==> src/rtl/clkdiv_pkg.sv <==
// Shared constants and helpers for the programmable clock/tick divider.
package clkdiv_pkg;

  typedef enum logic {
    MODE_SQUARE = 1'b0,
    MODE_PULSE  = 1'b1
  } mode_e;

  localparam int unsigned MIN_DIV     = 2;
  localparam int unsigned DEF_CNT_W   = 26;
  localparam int unsigned DEF_DIV_VAL = 50000000;

  // High time of a square period: ceil(d/2).
  function automatic logic [31:0] ceil_half(input logic [31:0] d);
    return d - (d >> 1);
  endfunction

endpackage

==> src/rtl/clkdiv_channel.sv <==
// One divider channel: period counter, active/pending divisor and registered outputs.
import clkdiv_pkg::*;

module clkdiv_channel #(
  parameter int unsigned CNT_W   = DEF_CNT_W,
  parameter int unsigned DEF_DIV = DEF_DIV_VAL
) (
  input  logic             clk,
  input  logic             rst,
  input  logic             en,
  input  logic             mode,
  input  logic             load,
  input  logic [CNT_W-1:0] div_val,
  input  logic             sync,
  output logic             clk_out,
  output logic             tick,
  output logic             upd_pend
);

  logic [CNT_W-1:0] cnt;
  logic [CNT_W-1:0] active;
  logic [CNT_W-1:0] pend;
  logic [CNT_W-1:0] d;
  logic [CNT_W-1:0] h;
  logic             wrap;
  logic             boundary;
  mode_e            cur_mode;

  assign cur_mode = mode_e'(mode);

  always_comb begin
    d        = (active < CNT_W'(MIN_DIV)) ? CNT_W'(MIN_DIV) : active;
    h        = CNT_W'(ceil_half(32'(d)));
    wrap     = (cnt == d - CNT_W'(1));
    boundary = !en || wrap || sync;
  end

  always_ff @(posedge clk) begin
    if (rst) begin
      cnt      <= '0;
      active   <= CNT_W'(DEF_DIV);
      pend     <= CNT_W'(DEF_DIV);
      upd_pend <= 1'b0;
      clk_out  <= 1'b0;
      tick     <= 1'b0;
    end else begin
      if (!en) begin
        cnt     <= '0;
        clk_out <= 1'b0;
        tick    <= 1'b0;
      end else begin
        tick    <= (cnt == '0);
        clk_out <= (cur_mode == MODE_PULSE) ? (cnt == '0) : (cnt < h);
        cnt     <= (sync || wrap) ? '0 : cnt + CNT_W'(1);
      end

      // A divisor only becomes active at a boundary, so the running period keeps its length.
      if (load) begin
        pend <= div_val;
        if (boundary) begin
          active   <= div_val;
          upd_pend <= 1'b0;
        end else begin
          upd_pend <= 1'b1;
        end
      end else if (upd_pend && boundary) begin
        active   <= pend;
        upd_pend <= 1'b0;
      end
    end
  end

endmodule

==> src/rtl/prog_clock_divider.sv <==
// Multi-channel programmable clock/tick generator: per-channel slicing plus shared sync.
import clkdiv_pkg::*;

module prog_clock_divider #(
  parameter int unsigned NUM_CH  = 2,
  parameter int unsigned CNT_W   = DEF_CNT_W,
  parameter int unsigned DEF_DIV = DEF_DIV_VAL
) (
  input  logic                    clk,
  input  logic                    rst,
  input  logic [NUM_CH-1:0]       en,
  input  logic [NUM_CH-1:0]       mode,
  input  logic [NUM_CH-1:0]       load,
  input  logic [NUM_CH*CNT_W-1:0] div_val,
  input  logic                    sync,
  output logic [NUM_CH-1:0]       clk_out,
  output logic [NUM_CH-1:0]       tick,
  output logic [NUM_CH-1:0]       upd_pend
);

  for (genvar i = 0; i < NUM_CH; i++) begin : g_ch
    clkdiv_channel #(
      .CNT_W   (CNT_W),
      .DEF_DIV (DEF_DIV)
    ) u_ch (
      .clk      (clk),
      .rst      (rst),
      .en       (en[i]),
      .mode     (mode[i]),
      .load     (load[i]),
      .div_val  (div_val[i*CNT_W +: CNT_W]),
      .sync     (sync),
      .clk_out  (clk_out[i]),
      .tick     (tick[i]),
      .upd_pend (upd_pend[i])
    );
  end

endmodule

==> config.mk <==
export PLATFORM = ihp-sg13g2
export DESIGN_NAME = prog_clock_divider
export DESIGN_NICKNAME = d
export VERILOG_FILES = /design/src/rtl/clkdiv_pkg.sv /design/src/rtl/clkdiv_channel.sv /design/src/rtl/prog_clock_divider.sv
export SDC_FILE = /design/constraint.sdc
export NUM_CORES = 1
export LEC_CHECK = 0
export BUFFER_PORTS_ARGS = -buffer_cell sg13g2_buf_2
export CAP_MARGIN = 0
export CORE_MARGIN = 20
export CORE_UTILIZATION = 40
export DETAILED_ROUTE_END_ITERATION = 10
export PLACE_DENSITY_LB_ADDON = 0.3
export SYNTH_ARGS = -nofsm -noshare
export SYNTH_HDL_FRONTEND = slang
export SYNTH_SLANG_ARGS = --single-unit
==> constraint.sdc <==
create_clock -name clk -period 2.7 [get_ports clk]
set_clock_uncertainty 0.1 [all_clocks]
set_input_delay 0.54 -clock clk [delete_from_list [all_inputs] [get_ports clk]]
set_output_delay 0.54 -clock clk [all_outputs]
set_load 0.01 [all_outputs]
==> results.txt, run 1 <==
Initial Util = 41.15%
Slowest cell on crit path = o21ai_1
DR WL Metal3 = 18,530 microns
GPL Wtd Cong = 0.4904
P per Cell Area = 262.0 mW/mm^2
P_int = 0.005284 W
Root Buffer = buf_8
Final Hold Viols = 0
minimum clock period = 2560 ps
CP Class = register to register
CP Capture Type = register
max cap viols = 0
P&R area growth vs syn = 13.67%
Comb pwr share = 8.5%
pins over their fanout limit = 1
Placeable Area = 0.05280 sq mm
clock buffer depth = 3
slowest stage delay, CP = 280 ps
Slew HR = 81.66%
top_reg_cell synth = dfrbpq_1
largest net degree at the start of global routing = 17
Hold Crit Endpoint = g_ch[0].u_ch.pend[24]
startpoint types = register
Final ANT Viol Nets = 0
Yosys reg bits = 162
die height = 273.1 microns
Max Slew Vio Count = 0
Synthesis Warnings = 1
port bufs = 66
fmax = 0.3906 GHz
clk sinks = 162
hold path startpoint = g_ch[0].u_ch.pend[24]
DRC viols = 0
sequential cell area fraction in the yosys report = 36.53%
vias in the first global route = 10,910
io pins = 67
DR pass1 iterations = 4
Avg Cell Area, Syn = 14.34 sq um
Tot Pwr = 0.006472 W
FF-to-FF setup slack = 140 ps
CTS tree = done
initial antenna violation count = 0
DRT iter0 DRCs = 705
grt total ovfl = 0
Max FO, Critical Path = 8
CP required = 2860 ps
DR vias = 10,990
crit share post-route = 94.83%
WL Metal2 = 25,130 microns
Setup-failing EPs final = 0
drt total wl = 45,810 microns
Metal4 WL = 2100 microns
Sw Pwr = 0.001187 W
RR Startpoint = g_ch[1].u_ch.active[21]
DIE WIDTH = 273.1 microns
Max Used Layer = Metal5
DR vias/cell = 6.179
ant diodes = 0
Least-Margin Pin Slew = 459.7 ps
synthesized area = 0.02173 sq mm
worst reg2reg endpoint = g_ch[1].u_ch.active[5]
setup tns final = 0 ps
CP Cell Sequence = nor3_1 -> nand4_1 -> o21ai_1 -> nor2_1 -> mux2_1 -> nand4_1 -> nor4_2 -> nand4_1 -> o21ai_1 -> buf_2 -> buf_4 -> mux2_1
cell depth of the worst hold path = 2
RSZ-0062 raised after global routing = false
Well-Tap Cells = 0
Clock power frac = 39.9%
GRT Resource Usage Total = 8.167%
Most common cell on crit path = nand4_1
dpl hpwl = 36,340 microns
sw frac = 18.33%
Arrival @ worst endpoint = 2720 ps
final net count = 1,839
H-tree levels = 5
Netlist cell types = 35
die area = 0.07457 sq mm
Static Leak = 1867 nW
first-pass GRT wire length = 72,170 microns
status = complete, but fails checks
CTS Buf Count = 49
synthesized instance count = 1,515
failing checks = fanout limit
Worst IR Drop VDD = 5.144 mV
R2R cell count = 12
Clock Pin Slew Worst Setup and Hold Paths = 30 ps
Worst Hold Class = register to register
Seq pwr share = 51.6%
per-cell routed wire length = 25.76 microns
clock latency at the later pin of the worst-skew pair = 380 ps
Site Rows = 60
share of cells above drive strength 1 = 8.605%
[through the flow]
stage / hold WS, ps / worst slack [ps] / instance area [sq um] / util, % / cells
after floorplan: 187.2 / 567.7 / 22900 / - / 1676
after global placement: 202.1 / 82.41 / 23060 / 43.68 / 1717
after detailed placement: 201.0 / 41.38 / 23060 / 43.68 / 1717
after CTS: 210.2 / 21.30 / 24580 / 46.55 / 1768
after global routing: 221.7 / 4.710 / 24700 / 46.78 / 1778
final: 205.9 / 139.6 / 24700 / 46.78 / 1778
[synth_stat cells (15+ instances only)]
| library cell | n | area (sq um) |
|---|---|---|
| buf_2 | 39 | 353.8 |
| nor2_1 | 152 | 1103 |
| a22oi_1 | 37 | 401.4 |
| a221oi_1 | 33 | 479.0 |
| nand4_1 | 45 | 489.9 |
| a21oi_1 | 79 | 716.7 |
| buf_1 | 108 | 783.8 |
| nor2b_1 | 28 | 254.0 |
| inv_1 | 76 | 413.7 |
| xor2_1 | 43 | 624.2 |
| nor3_1 | 50 | 453.6 |
| or2_1 | 43 | 390.1 |
| and2_1 | 15 | 136.1 |
| xnor2_1 | 78 | 1132 |
| and4_1 | 17 | 246.8 |
| buf_4 | 15 | 217.7 |
| o21ai_1 | 73 | 662.3 |
| nand2_1 | 106 | 769.3 |
| nand2b_1 | 59 | 535.2 |
| a21o_1 | 35 | 444.5 |
| nand3_1 | 49 | 444.5 |
| nor4_1 | 36 | 391.9 |
| mux2_1 | 67 | 1216 |
| dfrbpq_1 | 162 | 7936 |
[layout by cell type, fill, tap and decap left out, types with 15 or more instances in the layout]
cell / n
dfrbpq_1: 162
tiehi: 162
nor2_1: 151
buf_1: 135
nand2_1: 105
a21oi_1: 79
inv_1: 78
xnor2_1: 78
buf_2: 78
o21ai_1: 73
mux2_1: 67
nand2b_1: 59
nor3_1: 49
nand3_1: 49
nand4_1: 45
or2_1: 43
xor2_1: 43
a22oi_1: 37
nor4_1: 36
buf_8: 36
a21o_1: 34
a221oi_1: 33
nor2b_1: 28
and4_1: 17
buf_16: 16
and2_1: 15
[flip-flops by register name, indices dropped and copies added, names as in the netlist]
name                flops
g_ch.u_ch.pend         52
g_ch.u_ch.active       52
g_ch.u_ch.cnt          52
g_ch.u_ch.upd_pend      2
g_ch.u_ch.tick          2
g_ch.u_ch.clk_out       2
[timing repair]
action                                  in CTS  in global routing
gates resized for setup                      0                  6
endpoints found under the setup margin       0                 60
hold endpoints to repair                     0                  0
setup buffers                                0                 10
hold buffers                                 0                  0
[power groups by stage]
stage / Clock [W] / Sequential [W] / Combinational (W)
floorplan: 0 / 0.00333 / 0.000431
global route: 0.00272 / 0.00334 / 0.000610
CTS: 0.00262 / 0.00334 / 0.000543
detailed placement: 0 / 0.00336 / 0.000540
global placement: 0 / 0.00336 / 0.000534
finish: 0.00258 / 0.00334 / 0.000552
[critical path, delay by kind of cell (launching register included)]
| kind | cells | cell delay, ps |
|---|---|---|
| flip-flops | 1 | 230 |
| multiplexers | 2 | 330 |
| buffers and inverters | 2 | 330 |
| AND/OR/NAND/NOR | 6 | 990 |
| AO/OA/AOI/OAI | 2 | 450 |
[logic make-up (layout without fill, tap and decap cells)]
| group | count (synthesis) | in the layout | synth area share, % |
|---|---|---|---|
| mux | 68 | 68 | 5.770 |
| buf+inv | 243 | 345 | 8.885 |
| xor+xnor | 121 | 121 | 8.083 |
| flops | 162 | 162 | 36.53 |
| compound gates | 257 | 257 | 12.44 |
| simple gates | 663 | 663 | 28.26 |
| other cells | 1 | 162 | 0.03340 |
[worst max-delay path by stage]
stage,start,cells after the start,slack (ps),endpoint
global placement,g_ch[1].u_ch.active[12],11,80,g_ch[1].u_ch.cnt[6]
detailed placement,g_ch[1].u_ch.active[12],11,40,g_ch[1].u_ch.cnt[6]
finish,g_ch[1].u_ch.active[21],12,140,g_ch[1].u_ch.active[5]
CTS,g_ch[1].u_ch.active[12],11,20,g_ch[1].u_ch.cnt[19]
floorplan,g_ch[1].u_ch.active[17],14,570,g_ch[1].u_ch.active[10]
global route,g_ch[1].u_ch.active[6],11,5,g_ch[1].u_ch.clk_out
[cell type report]
| type | instances | area, sq um |
|---|---|---|
| fillers | 3205 | 28100 |
| multi-input cells | 1109 | 11870 |
| flip-flops and latches | 162 | 7936 |
| repair buffers | 218 | 1787 |
| clock buffers | 49 | 1504 |
| tie cells | 162 | 1176 |
| inverters | 76 | 413.7 |
| clock inverters | 2 | 10.89 |
[routing by layer]
metal / track usage, % / vias to the layer above
Metal5: 0 / -
Metal4: 0.2146 / 4
Metal3: 11.93 / 313
Metal2: 21.54 / 4980
Metal1: - / 5689
(Power assumes the default switching activity.)
==> run 2, diff against run 1 <==
Settings changed: RECOVER_POWER set to 100, SKIP_LAST_GASP set to 1.
Clock period 2.7 ns to 2.21 ns, I/O delays scaled along.
==> run 2 against run 1 <==
Against the previous run: the flow finishes with violations (fanout limit, setup timing); final cell count rose by 11%; highest routed layer unchanged; sequential cell count did not move; largest power group unchanged; global-route usage rose by 0.34 points.
==> results.txt, run 2 (synthesized netlist as in run 1, its figures left out) <==
die area = 0.07457 sq mm (unchanged)
Setup-failing EPs final = 78 (+78)
Placeable Area = 0.05280 sq mm (unchanged)
DR vias = 11,650 (+6.0%)
vias in the first global route = 11,670 (+7.0%)
die height = 273.1 microns (unchanged)
Clock Pin Slew Worst Setup and Hold Paths = 30 ps (about the same)
ant diodes = 0 (unchanged)
Worst IR Drop VDD = 8.444 mV (+64%)
first-pass GRT wire length = 75,400 microns (+4.5%)
CP Capture Type = register
port bufs = 66 (unchanged)
minimum clock period = 2408 ps (-152.9 ps)
Worst Hold Class = primary input to register
CP Cell Sequence = nor4_2 -> buf_2 -> and3_1 -> o21ai_1 -> buf_2 -> buf_8 -> buf_1 -> o21ai_1 -> a22oi_1 -> a21o_1 -> nor4_2 -> nand4_1 -> o21ai_1 -> buf_8 -> buf_16 -> buf_1 -> mux2_1
hold_buf cts = 0 (unchanged)
pins over their fanout limit = 1 (unchanged)
failing checks = fanout limit, setup timing
Post-Layout Inst Area = 0.02727 sq mm (+10%)
DRC viols = 0 (unchanged)
Site Rows = 60 (unchanged)
max cap viols = 0 (unchanged)
CTS Buf Count = 49 (unchanged)
P&R area growth vs syn = 25.48%
Root Buffer = buf_8
io pins = 67 (unchanged)
Placed Area = 0.02447 sq mm (+6.1%)
Static Leak = 1732 nW (-7.3%)
Arrival @ worst endpoint = 2580 ps (-140 ps)
Least-Margin Pin Slew = 365.9 ps (-93.84 ps)
Layout fillers = 3,134 (-2.2%)
Slew HR = 85.41% (+3.7 points)
final net count = 2,034 (+11%)
clock latency at the later pin of the worst-skew pair = 390 ps (about the same)
PnR worst setup slack = -197.5 ps (-337.1 ps)
largest registers = g_ch.u_ch.active: 52 flops, g_ch.u_ch.cnt: 52 flops, g_ch.u_ch.pend: 52 flops
Final ANT Viol Nets = 0 (unchanged)
Max Slew Vio Count = 0 (unchanged)
slowest stage delay, CP = 230 ps (-50 ps)
DRT iter0 DRCs = 701 (-0.57%)
DIE WIDTH = 273.1 microns (unchanged)
WL Metal2 = 26,440 microns (+5.2%)
per-cell routed wire length = 24.31 microns (-5.6%)
DR WL Metal3 = 19,270 microns (+4.0%)
Well-Tap Cells = 0 (unchanged)
startpoint types = register
Initial Util = 41.15% (unchanged)
grt total ovfl = 0 (unchanged)
CTS tree = done
Metal4 WL = 2249 microns (+7.1%)
GPL Wtd Cong = 0.5018 (+2.3%)
share of cells above drive strength 1 = 14.09% (+5.5 points)
Max FO, Critical Path = 6 (-2)
drt total wl = 47,970 microns (+4.7%)
clock buffer depth = 3 (unchanged)
DR pass1 iterations = 5 (+1)
Most common cell on crit path = o21ai_1
P per Cell Area = 295.7 mW/mm^2 (+13%)
most common cell after layout, fill and taps aside = buf_1
most frequent cells in the layout = 281 x buf_1, 162 x tiehi, 158 x dfrbpq_1
setup tns final = -8311 ps (-8311 ps)
CP required = 2380 ps (-480 ps)
status = complete, but fails checks
Final Hold Viols = 0 (unchanged)
CP Class = register to register
dpl hpwl = 38,050 microns (+4.7%)
DR vias/cell = 5.904 (-4.4%)
Slowest cell on crit path = o21ai_1
fmax = 0.4154 GHz (+6.4%)
crit share post-route = 108.9% (+14 points)
clk sinks = 162 (unchanged)
largest net degree at the start of global routing = 17 (unchanged)
H-tree levels = 5 (unchanged)
initial antenna violation count = 0 (unchanged)
RSZ-0062 raised after global routing = true
GRT Resource Usage Total = 8.507% (+0.34 points)
run 2: cell count changes in the layout (fill, tap and decap cells not counted), moves of 10 or more:
cell,delta
buf_1,+146
nor2_1,-54
nor2_2,+54
buf_8,+21
nor3_1,-11
nor3_2,+11
buf_16,+10
run 2: path summary, 6_finish.rpt:
check / start / endpoint / slack [ps] / cells after the start
setup reg to reg: g_ch[1].u_ch.active[2] / g_ch[1].u_ch.active[25] / -200 / 17
hold reg to reg: g_ch[0].u_ch.pend[24] / g_ch[0].u_ch.pend[24] / 210 / 2
setup / recovery: g_ch[1].u_ch.active[2] / g_ch[1].u_ch.active[25] / -200 / 17
hold / removal: div_val[10] / g_ch[0].u_ch.pend[10] / 170 / 3
run 2: through the flow:
| stage | power (W) | setup WS (ps) | std cells | utilization (%) | hold WS, ps |
|---|---|---|---|---|---|
| final | 0.008063 | -197.5 | 1973 | 51.64 | 172.0 |
| after global placement | 0.004822 | -320.8 | 1871 | 46.34 | 199.3 |
| after detailed placement | 0.004834 | -326.7 | 1871 | 46.34 | 201.7 |
| after floorplan | 0.004596 | 77.73 | 1676 | - | 187.2 |
| after global routing | 0.008342 | -350.9 | 1973 | 51.64 | 116.8 |
| after CTS | 0.008057 | -154.5 | 1952 | 50.09 | 144.5 |
run 2: what timing repair did:
item                                    CTS  global route
endpoints found under the setup margin   89           108
gates resized for setup                  42           102
setup buffers                            31            25
pin swaps                                50            71
run 2: power breakdown:
group / switching [W] / total, W / internal, W
sequential: 0.0000336 / 0.00405 / 0.00402
clock: 0.00102 / 0.00317 / 0.00215
combinational: 0.000448 / 0.000834 / 0.000387
run 2: worst max-delay path, delay by kind of cell, from the launching register on:
family / cells / cell delay (ps)
mux: 1 / 150
simple gates: 4 / 570
buf+inv: 7 / 700
flops: 1 / 190
compound gates: 5 / 590
run 2: layer usage:
layer	up-vias	track usage [%]	share of wire (%)
Metal5	-	0	0.0083
Metal2	5198	22.38	55
Metal3	368	12.55	40
Metal1	6080	-	-
Metal4	3	0.1102	4.7
run 2: area by class of cell:
class	instances	area, sq um	share of cell area, %
repair buffers	413	4008	14.70
clock buffers	49	1504	5.517
clock inverters	2	10.89	0.03993
inverters	76	413.7	1.517
tie cells	162	1176	4.312
multi-input cells	1109	12210	44.78
flip-flops and latches	162	7943	29.13
==> run 3, diff against run 2 <==
Settings changed: CELL_PAD_IN_SITES_DETAIL_PLACEMENT set to 1, CELL_PAD_IN_SITES_GLOBAL_PLACEMENT set to 1.
Clock period 2.21 ns to 3 ns, I/O delays scaled along.
==> run 3 against run 2 <==
Against the previous run: power fell by 27%; critical endpoint is now g_ch[1].u_ch.active[0]; design area is 10% lower; first-iteration DRC count is 16% lower; the run ends with fanout limit unresolved; combinational power fell by 41%.
==> results.txt, run 3 (synthesized netlist as in run 1, its figures left out) <==
startpoint types = register
CP Cell Sequence = nor4_2 -> nand3_1 -> or4_1 -> nor4_2 -> or2_1 -> nand3_1 -> nor4_2 -> nand4_1 -> o21ai_1 -> buf_2 -> buf_1 -> mux2_1
Post-Layout Inst Area = 0.02442 sq mm (-10%)
slowest stage delay, CP = 340 ps (+110 ps)
per-cell routed wire length = 28.87 microns (+19%)
Sw Pwr = 0.001115 W (-26%)
Worst Hold Class = register to register
DR pass1 iterations = 4 (-1)
clk sinks = 162 (unchanged)
Final Hold Viols = 0 (unchanged)
Comb pwr share = 8.4% (-1.9 points)
clock buffer depth = 3 (unchanged)
Placeable Area = 0.05280 sq mm (unchanged)
largest net degree at the start of global routing = 17 (unchanged)
dpl hpwl = 40,010 microns (+5.2%)
fmax = 0.3530 GHz (-15%)
CP Capture Type = register
Least-Margin Pin Slew = 481.1 ps (+115.2 ps)
Max FO, Critical Path = 8 (+2)
share of cells above drive strength 1 = 7.179% (-6.9 points)
final net count = 1,816 (-11%)
Initial Util = 41.15% (unchanged)
Clock power frac = 40.3% (+0.9 points)
Metal2 track demand over resource = 23.86% (+1.5 points)
crit share post-route = 94.42% (-15 points)
grt total ovfl = 0 (unchanged)
CTS tree = done
io pins = 67 (unchanged)
Clock Pin Slew Worst Setup and Hold Paths = 30 ps (about the same)
pre-CTS WS = 191.9 ps (+518.6 ps)
clock latency at the later pin of the worst-skew pair = 380 ps (about the same)
DRT iter0 DRCs = 592 (-16%)
Buf+Inv Stages, Crit Path = 2 (-5)
Slowest cell on crit path = or4_1
Metal4 WL = 1760 microns (-22%)
CP top delay family = simple AND/OR/NAND/NOR gates
Max Slew Vio Count = 0 (unchanged)
failing checks = fanout limit
minimum clock period = 2833 ps (+425.0 ps)
Seq pwr share = 51.3% (+1.0 points)
DIE WIDTH = 273.1 microns (unchanged)
drt total wl = 50,670 microns (+5.6%)
Tot Pwr = 0.005862 W (-27%)
post_cts resized = 0 (-100%)
Arrival @ worst endpoint = 2980 ps (+400 ps)
pins over their fanout limit = 1 (unchanged)
Slew HR = 80.81% (-4.6 points)
first-pass GRT wire length = 78,180 microns (+3.7%)
Site Rows = 60 (unchanged)
DR vias/cell = 6.225 (+5.4%)
Well-Tap Cells = 0 (unchanged)
GPL Wtd Cong = 0.4918 (-2.0%)
die area = 0.07457 sq mm (unchanged)
Final ANT Viol Nets = 0 (unchanged)
P_int = 0.004746 W (-28%)
CP Class = register to register
largest registers = g_ch.u_ch.active: 52 flops, g_ch.u_ch.cnt: 52 flops, g_ch.u_ch.pend: 52 flops
max cap viols = 0 (unchanged)
P per Cell Area = 240.1 mW/mm^2 (-19%)
Worst IR Drop VDD = 5.874 mV (-30%)
DR WL Metal3 = 20,430 microns (+6.0%)
DR vias = 10,920 (-6.2%)
most frequent cells in the layout = 162 x dfrbpq_1, 162 x tiehi, 152 x nor2_1
CTS Buf Count = 49 (unchanged)
Static Leak = 1716 nW (-0.91%)
Root Buffer = buf_8
die height = 273.1 microns (unchanged)
Most common cell on crit path = nor4_2
P&R area growth vs syn = 12.38%
GRT Resource Usage Total = 8.981% (+0.47 points)
Placed Area = 0.02290 sq mm (-6.4%)
vias in the first global route = 11,130 (-4.6%)
WL Metal2 = 28,480 microns (+7.7%)
initial antenna violation count = 0 (unchanged)
Metal3 usage = 12.92% (+0.37 points)
DRC viols = 0 (unchanged)
Metal4 Usage GRT = 0.3073% (+0.20 points)
port bufs = 66 (unchanged)
GR peak layer = Metal2
H-tree levels = 5 (unchanged)
sw frac = 19.02% (+0.38 points)
ant diodes = 0 (unchanged)
PnR worst setup slack = 167.4 ps (+365.0 ps)
status = complete, but fails checks
CP required = 3150 ps (+770 ps)
Setup-failing EPs final = 0 (-100%)
==> run 3: area by class of cell <==
cell class              count  area (sq um)
flip-flops and latches    162          7936
repair buffers            195          1524
multi-input cells        1109         11860
inverters                  76         413.7
clock inverters             2         10.89
clock buffers              49          1504
tie cells                 162          1176
fillers                  3751         28380
==> run 3: stage by stage <==
stage	hold slack [ps]	TNS (ps)	instances	utilization (%)
after global routing	229.0	-71.70	1755	46.25
after global placement	201.3	0	1699	43.38
final	212.9	0	1755	46.25
after detailed placement	203.2	0	1699	43.38
after floorplan	187.2	0	1676	-
after CTS	211.5	0	1750	46.25
==> run 3: layer usage <==
layer | share of wire (%) | up-vias
Metal5 | 0 | -
Metal1 | - | 5631
Metal4 | 3.5 | 0
Metal2 | 56 | 5060
Metal3 | 40 | 233
==> run 3: tightest hold or removal path, stage by stage (launching register included) <==
cell	delay, ps
dfrbpq_1	170
nand2b_1	50
a21oi_1	60
==> run 3: path summary, 6_finish.rpt <==
check	cells after the start	endpoint	startpoint	slack [ps]
hold / removal	2	g_ch[0].u_ch.pend[1]	g_ch[0].u_ch.pend[1]	210
hold reg to reg	2	g_ch[0].u_ch.pend[1]	g_ch[0].u_ch.pend[1]	210
setup / recovery	12	g_ch[1].u_ch.active[0]	g_ch[1].u_ch.active[4]	170
setup reg to reg	12	g_ch[1].u_ch.active[0]	g_ch[1].u_ch.active[4]	170
==> run 3: power by group through the flow <==
stage / clock network (W) / registers [W] / logic (W)
after floorplan: 0 / 0.00300 / 0.000388
after global placement: 0 / 0.00303 / 0.000476
after detailed placement: 0 / 0.00303 / 0.000487
after CTS: 0.00239 / 0.00301 / 0.000491
after global routing: 0.00249 / 0.00301 / 0.000547
final: 0.00236 / 0.00301 / 0.000493
==> run 3: timing repair <==
action,in CTS,in global routing
hold buffers,0,0
endpoints found under the setup margin,0,23
endpoints found under the hold margin,0,0
setup buffers,0,5
